File: src/rtl/freq_sel_ctrl.sv
// Glitch-free select controller for the 16:1 divider output mux.
// Accepts a new tap by request/acknowledge, switches only where both taps are low, then settles.
module freq_sel_ctrl #(
  parameter logic [3:0] RESET_SEL     = 4'd6,
  parameter logic [7:0] SETTLE_CYCLES = 8'd4
) (
  input  logic        Fin,
  input  logic        Reset,
  input  logic [14:0] Div_cnt,
  input  logic        Req,
  input  logic [3:0]  Fsel_req,
  output logic        Ack,
  output logic        Busy,
  output logic        Done,
  output logic [3:0]  Fsel
);

  typedef enum logic [1:0] {
    ST_IDLE   = 2'd0,
    ST_WAIT   = 2'd1,
    ST_SETTLE = 2'd2,
    ST_DONE   = 2'd3
  } state_t;

  // Low k bits set: the counter bits feeding taps 1..k.
  function automatic logic [14:0] tap_mask(input logic [3:0] k);
    logic [15:0] t;
    t = (16'd1 << k) - 16'd1;
    return t[14:0];
  endfunction

  function automatic logic [3:0] max_sel(input logic [3:0] a, input logic [3:0] b);
    return (a > b) ? a : b;
  endfunction

  state_t      state_r, state_s;
  logic [3:0]  fsel_r, fsel_s;
  logic [3:0]  target_r, target_s;
  logic [7:0]  cnt_r, cnt_s;
  logic        ack_r, ack_s;
  logic        busy_r;
  logic        done_r;
  logic [3:0]  k_s;
  logic [14:0] mask_s;
  logic        boundary_s;

  // Changeover is safe on the edge where every tap up to the higher select falls to zero.
  always_comb begin
    k_s        = max_sel(fsel_r, target_r);
    mask_s     = tap_mask(k_s);
    boundary_s = ((Div_cnt & mask_s) == mask_s);
  end

  // Next-state, target capture, select update and settle countdown.
  always_comb begin
    state_s  = state_r;
    fsel_s   = fsel_r;
    target_s = target_r;
    cnt_s    = cnt_r;
    ack_s    = 1'b0;
    case (state_r)
      ST_IDLE: begin
        if (Req) begin
          target_s = Fsel_req;
          ack_s    = 1'b1;
          if (Fsel_req != fsel_r) begin
            state_s = ST_WAIT;
          end else begin
            // Same select: hold one cycle so Done trails Ack by a cycle.
            state_s = ST_SETTLE;
            cnt_s   = 8'd1;
          end
        end else begin
          state_s = ST_IDLE;
        end
      end
      ST_WAIT: begin
        if (boundary_s) begin
          fsel_s = target_r;
          cnt_s  = SETTLE_CYCLES;
          if (SETTLE_CYCLES == 8'd0) begin
            state_s = ST_DONE;
          end else begin
            state_s = ST_SETTLE;
          end
        end else begin
          state_s = ST_WAIT;
        end
      end
      ST_SETTLE: begin
        if (cnt_r <= 8'd1) begin
          cnt_s   = 8'd0;
          state_s = ST_DONE;
        end else begin
          cnt_s   = cnt_r - 8'd1;
          state_s = ST_SETTLE;
        end
      end
      ST_DONE: begin
        state_s = ST_IDLE;
      end
      default: begin
        state_s = ST_IDLE;
      end
    endcase
  end

  // State and registered outputs.
  always_ff @(posedge Fin or posedge Reset) begin
    if (Reset) begin
      state_r  <= ST_IDLE;
      fsel_r   <= RESET_SEL;
      target_r <= 4'd0;
      cnt_r    <= 8'd0;
      ack_r    <= 1'b0;
      busy_r   <= 1'b0;
      done_r   <= 1'b0;
    end else begin
      state_r  <= state_s;
      fsel_r   <= fsel_s;
      target_r <= target_s;
      cnt_r    <= cnt_s;
      ack_r    <= ack_s;
      busy_r   <= (state_s != ST_IDLE);
      done_r   <= (state_s == ST_DONE);
    end
  end

  assign Ack  = ack_r;
  assign Busy = busy_r;
  assign Done = done_r;
  assign Fsel = fsel_r;

endmodule

File: config.mk
export PLATFORM = ihp-sg13g2
export DESIGN_NAME = freq_sel_ctrl
export DESIGN_NICKNAME = d
export VERILOG_FILES = /design/src/rtl/freq_sel_ctrl.sv
export SDC_FILE = /design/constraint.sdc
export NUM_CORES = 1
export LEC_CHECK = 0
export ABC_AREA = 1
export BUFFER_PORTS_ARGS = -buffer_cell sg13g2_buf_2
export CAP_MARGIN = 20
export CORE_ASPECT_RATIO = 0.8
export CORE_MARGIN = 20
export CORE_UTILIZATION = 50
export CTS_CLUSTER_DIAMETER = 200
export DETAILED_ROUTE_END_ITERATION = 12
export GPL_TIMING_DRIVEN = 0
export HOLD_SLACK_MARGIN = 0.12
export PLACE_DENSITY = 0.73
export RECOVER_POWER = 25
export SKIP_CTS_REPAIR_TIMING = 1
export SLEW_MARGIN = 20
export SYNTH_ARGS = -nofsm -noshare
export SYNTH_HDL_FRONTEND = slang
export SYNTH_SLANG_ARGS = --single-unit
File: constraint.sdc
create_clock -name Fin -period 2 [get_ports Fin]
set_clock_uncertainty 0.2 [all_clocks]
set_input_delay 0 -clock Fin [delete_from_list [all_inputs] [get_ports Fin]]
set_output_delay 0 -clock Fin [all_outputs]
set_load 0.03 [all_outputs]
==> flow_summary.ini, run 1 <==
[timing]
timing.final.crit_share = 0.957
setup_viol = 0
finalHoldViolCount = 0
fmax_mhz = 523
slew_headroom = 0.901
setup_tns_ns = 0
maxSlewViolCount = 0
hold_slack_ns = 0.120
layout_setup_ws_ns = 0.0862
rsz0062_at_grt = yes
drv_fanout = 0
tightest_slew_ns = 0.248
min_period_ns = 1.91

[routing]
routed-via-count = 1446
avgViaCountPerCell = 5.38
drt-initial-drc-count = 69
postRouteAntennaNets = 0
drt-pass1-iter-count = 4
routedWlPerCell_um = 19.6
wl_um = 5280
drcViolationCount = 0

[clock_network]
htree_levels = 2
clkSinkCount = 21
clk_pin_slew_ns = 0.04
cts_tree = built
clk_path_buf_depth = 2
numCtsBuffers = 5
clock_latency_ns = 0.19
cts_root_buf = buf_4

[setup_path]
critPathMaxFanout = 8
critPathKind = flip-flop to flip-flop
start_kind = flip-flop
cp-end-kind = flip-flop
arrival_ns = 1.78
required_ns = 1.87
reg2regPathDepth = 20

[yosys]
synth_seq_cells = 21
synth_area_sq_um = 2530
synth_cell_types = 26
seq_area_frac_synth = 0.406
synth.avg_cell_area_sq_um = 13.6
ys_warn_count = 1
post_synth_inst_count = 186
syn_nets = 208

[floorplan]
die_y_um = 104
core_sq_um = 4790
ios = 29
nWellTaps = 0
dieArea_sq_um = 12400
rows = 16
start_util = 0.528
die_w_um = 120

[placement]
pre_cts_ws_ns = -0.00468
gp_congestion = 0.491
dp_hpwl_um = 3780
dp.cells = 219
postPlaceCellArea_sq_um = 2820
portBuffers = 28

[hold_path]
hp-class = flip-flop to flip-flop
whs_path_depth = 2

[finish]
antenna_cells = 0
area_growth_syn_to_layout_pct = 36.9
nets = 290
drive_above_1_share = 0.249
n_fill_cell = 226
design_area_sq_um = 3470
final_util = 0.723
stdcell_count = 269

[grt]
grt_antenna_before_repair = 0
grt_usage = 0.0552
grt_pass1_vias = 1301
grt_max_degree = 9
grt_pass1_wl_um = 7680
globalRouteOverflowTotal = 0

[run_status]
status = finished clean

[power]
ir_worst_vdd_v = 0.00431
p_total_mw = 1.57
p_leak_nw = 110
powerDensity_nw_per_um2 = 454

[flow_run]
drv_cap = 0
power breakdown:
group	internal (mW)	switching, mW	total [mW]
sequential	0.718	0.0655	0.783
clock	0.0965	0.0942	0.191
combinational	0.290	0.308	0.598
total	1.10	0.468	1.57
worst max-delay path: stages (launching register included):
cell      delay (ns)
dfrbpq_2        0.21
inv_2           0.04
nand2_2         0.06
a21oi_2         0.09
inv_2           0.04
nand2_2         0.05
nand2_2         0.10
nand2_1         0.07
nand2_2         0.07
nand2_2         0.08
nand2_2         0.06
nand2b_2        0.04
nand2_2         0.04
nand2_1         0.03
nand3_1         0.08
nand2_1         0.06
nand3_1         0.12
buf_8           0.12
buf_16          0.08
buf_16          0.07
o21ai_1         0.08
cell usage after synthesis, drive strengths merged:
cell	instances	share of area
nand2	50	0.16
buf	3	0.027
xnor2	6	0.034
inv	25	0.056
a21o	2	0.010
nand2b	7	0.032
xor2	4	0.023
nor2	19	0.057
mux2	2	0.014
nor2b	4	0.014
nor3	2	0.0072
dfrbpq	21	0.41
and2	1	0.0036
nor4	1	0.0043
a21oi	8	0.035
nand3	19	0.068
o21ai	8	0.029
nand4	3	0.013
a22oi	1	0.0043
path summary, 6_finish.rpt:
check,endpoint,from,slack (ns)
worst max-delay path,Fsel[2],Fsel[0],0.09
worst min-delay path,cnt_r[7],cnt_r[7],0.12
worst max register to register,Fsel[2],Fsel[0],0.09
worst min register to register,cnt_r[7],cnt_r[7],0.12
max in group asynchronous,Fsel[3],Reset,0.90
min in group asynchronous,target_r[3],Reset,0.39
cell families after synthesis:
family | Yosys count | share of synthesized area
and+or+nand+nor | 106 | 0.361
buffers and inverters | 28 | 0.0824
xor gates and xnor gates | 10 | 0.0573
DFF | 21 | 0.406
muxes | 2 | 0.0143
AOI/OAI and AO/OA | 19 | 0.0781
layout make-up:
type / count / area (sq um) / area share
Multi-Input combinational cell: 137 / 1300 / 0.376
Timing Repair Buffer: 75 / 809 / 0.234
Clock inverter: 3 / 16.3 / 0.00471
Buffer: 3 / 76.2 / 0.0220
Clock buffer: 5 / 72.6 / 0.0209
Inverter: 25 / 147 / 0.0424
Sequential cell: 21 / 1040 / 0.300
state kept, by name, summed over array words and instances (netlist names):
name	count
cnt_r	8
Fsel	4
target_r	4
state_r	2
Ack	1
Busy	1
Done	1
layout by cell type, fill, tap and decap left out:
master | Yosys | routed
nand2_1 | 37 | 35
buf_1 | 1 | 30
buf_2 | 0 | 25
inv_1 | 22 | 24
dlygate4sd3_1 | 0 | 20
nand3_1 | 19 | 19
nor2_1 | 17 | 16
dfrbpq_1 | 21 | 15
nand2_2 | 13 | 15
o21ai_1 | 8 | 8
dfrbpq_2 | 0 | 6
xnor2_1 | 6 | 6
a21oi_1 | 5 | 5
buf_4 | 1 | 5
xor2_1 | 4 | 4
nor2b_1 | 4 | 4
nand2b_1 | 4 | 4
inv_2 | 3 | 3
a21oi_2 | 3 | 3
nor2_2 | 2 | 3
nand2b_2 | 3 | 3
nand4_1 | 3 | 3
buf_16 | 1 | 2
nor3_1 | 2 | 2
a21o_1 | 2 | 2
mux2_1 | 2 | 2
inv_4 | 0 | 1
a22oi_1 | 1 | 1
buf_8 | 0 | 1
nor4_1 | 1 | 1
and2_1 | 1 | 1
layer usage:
metal	global-route usage	routed length, um	vias to the layer above
Metal2	0.142	2860	635
Metal4	0	245	0
Metal1	-	-	769
Metal5	0	0	-
Metal3	0.0856	2170	42
(Power assumes the default switching activity.)
==> run 2, diff against run 1 <==
--- a/config.mk
+++ b/config.mk
@@ -18,7 +18,6 @@
 export PLACE_DENSITY = 0.73
 export RECOVER_POWER = 25
 export SKIP_CTS_REPAIR_TIMING = 1
-export SLEW_MARGIN = 20
 export SYNTH_ARGS = -nofsm -noshare
 export SYNTH_HDL_FRONTEND = slang
 export SYNTH_SLANG_ARGS = --single-unit
==> constraint.sdc (replaced) <==
create_clock -name Fin -period 1.9 [get_ports Fin]
set_clock_uncertainty 0.2 [all_clocks]
set_input_delay 0 -clock Fin [delete_from_list [all_inputs] [get_ports Fin]]
set_output_delay 0 -clock Fin [all_outputs]
set_load 0.03 [all_outputs]
==> flow_summary.ini, run 2 (same netlist as run 1, synthesis figures left out) <==
[finish]
final_common_cell = nand2_1
antenna_cells = 0
largest_reg_flops = 8
final_util = 0.727
design_area_sq_um = 3480
n_fill_cell = 231
stdcell_count = 270
drive_above_1_share = 0.256
area_growth_syn_to_layout_pct = 37.5
seqCellArea_sq_um = 1040
nets = 291
mostFrequentLayoutCells = nand2_1, buf_1, buf_2, inv_1, dlygate4sd3_1
multi_input_area_sq_um = 1310
largest_register = cnt_r

[setup_path]
cp-end-kind = flip-flop
critPathMaxFanout = 8
arrival_ns = 1.79
slowest_delay_ns = 0.21
required_ns = 1.77
crit_path_frequent_cell = nand2_2
critPathKind = flip-flop to flip-flop
crit_family = simple AND/OR/NAND/NOR gates
start_kind = flip-flop
cp_cell_sequence = inv_2 > nand2_2 > a21oi_2 > inv_2 > nand2_2 > nand2_2 > nand2_1 > nand2_2 > nand2_2 > buf_1 > nand2_1 > nand2_1 > nand3_1 > nand2_1 > nand3_1 > buf_8 > buf_16 > buf_16 > o21ai_1
crit_path_top_delay_cell = dfrbpq_2
path_buf_inv = 6

[floorplan]
ios = 29
nWellTaps = 0
rows = 16
dieArea_sq_um = 12400
die_y_um = 104
start_util = 0.528
die_w_um = 120
core_sq_um = 4790

[timing]
setup_viol = 6
layout_setup_ws_ns = -0.0248
slew_headroom = 0.903
fmax_mhz = 520
hold_slack_ns = 0.120
min_period_ns = 1.92
tightest_slew_ns = 0.242
drv_fanout = 0
setup_tns_ns = -0.0996
finalHoldViolCount = 0
maxSlewViolCount = 0
timing.final.crit_share = 1.01
rsz0062_at_grt = yes

[clock_network]
clkSinkCount = 21
clk_path_buf_depth = 2
numCtsBuffers = 5
htree_levels = 2
cts_root_buf = buf_4
clk_pin_slew_ns = 0.04
cts_tree = built
clock_latency_ns = 0.19

[power]
ir_worst_vdd_v = 0.00477
powerDensity_nw_per_um2 = 477
p_total_mw = 1.66
p_leak_nw = 107

[run_status]
status = finished, violations left
violations = negative setup slack

[routing]
drcViolationCount = 0
routedWlPerCell_um = 19.7
routed-via-count = 1459
drt-initial-drc-count = 74
wl_um = 5310
avgViaCountPerCell = 5.40
drt-pass1-iter-count = 4
postRouteAntennaNets = 0

[grt]
grt_max_degree = 9
grt_usage = 0.0552
grt_pass1_wl_um = 7680
grt_pass1_vias = 1301
grt_antenna_before_repair = 0
globalRouteOverflowTotal = 0

[placement]
dp.cells = 219
dp_hpwl_um = 3780
postPlaceCellArea_sq_um = 2820
gp_congestion = 0.491
pre_cts_ws_ns = -0.105
portBuffers = 28

[flow_run]
drv_cap = 0

[hold_path]
hp-class = flip-flop to flip-flop
[run 2: cell types whose count changed in the layout (fill, tap and decap cells not counted)]
cell and delta:
nand2_1 -2, nand2_2 +2, buf_1 +1
[run 2: layout make-up]
cell class / instances / area share
Multi-Input combinational cell: 137 / 0.377
Sequential cell: 21 / 0.299
Timing Repair Buffer: 76 / 0.235
Inverter: 25 / 0.0422
Buffer: 3 / 0.0219
Clock buffer: 5 / 0.0209
Clock inverter: 3 / 0.00469
[run 2: power breakdown]
group	switching, mW	internal [mW]	total [mW]
combinational	0.329	0.306	0.636
clock	0.0982	0.102	0.200
sequential	0.0690	0.756	0.825
total	0.497	1.16	1.66
[run 2: worst min-delay path: stages (launching register included)]
cell and delay [ns]:
dfrbpq_1 0.20, nand3_1 0.05, nand2_1 0.04
[run 2: worst paths after layout]
path	slack [ns]	depth (start not counted)	endpoint	startpoint
worst min-delay path	0.12	2	cnt_r[7]	cnt_r[7]
worst max register to register	-0.02	19	Fsel[2]	Fsel[0]
worst min register to register	0.12	2	cnt_r[7]	cnt_r[7]
max in group asynchronous	0.80	5	cnt_r[0]	Reset
worst max-delay path	-0.02	19	Fsel[2]	Fsel[0]
min in group asynchronous	0.40	4	target_r[3]	Reset
[run 2: routing by layer]
metal   vias up  track usage  part of all wire  wire length, um
Metal1      774            -                 -                -
Metal2      652        0.142              0.56             2950
Metal3       33       0.0856              0.42             2210
Metal4        0            0             0.027              143
Metal5        -            0                 0                0
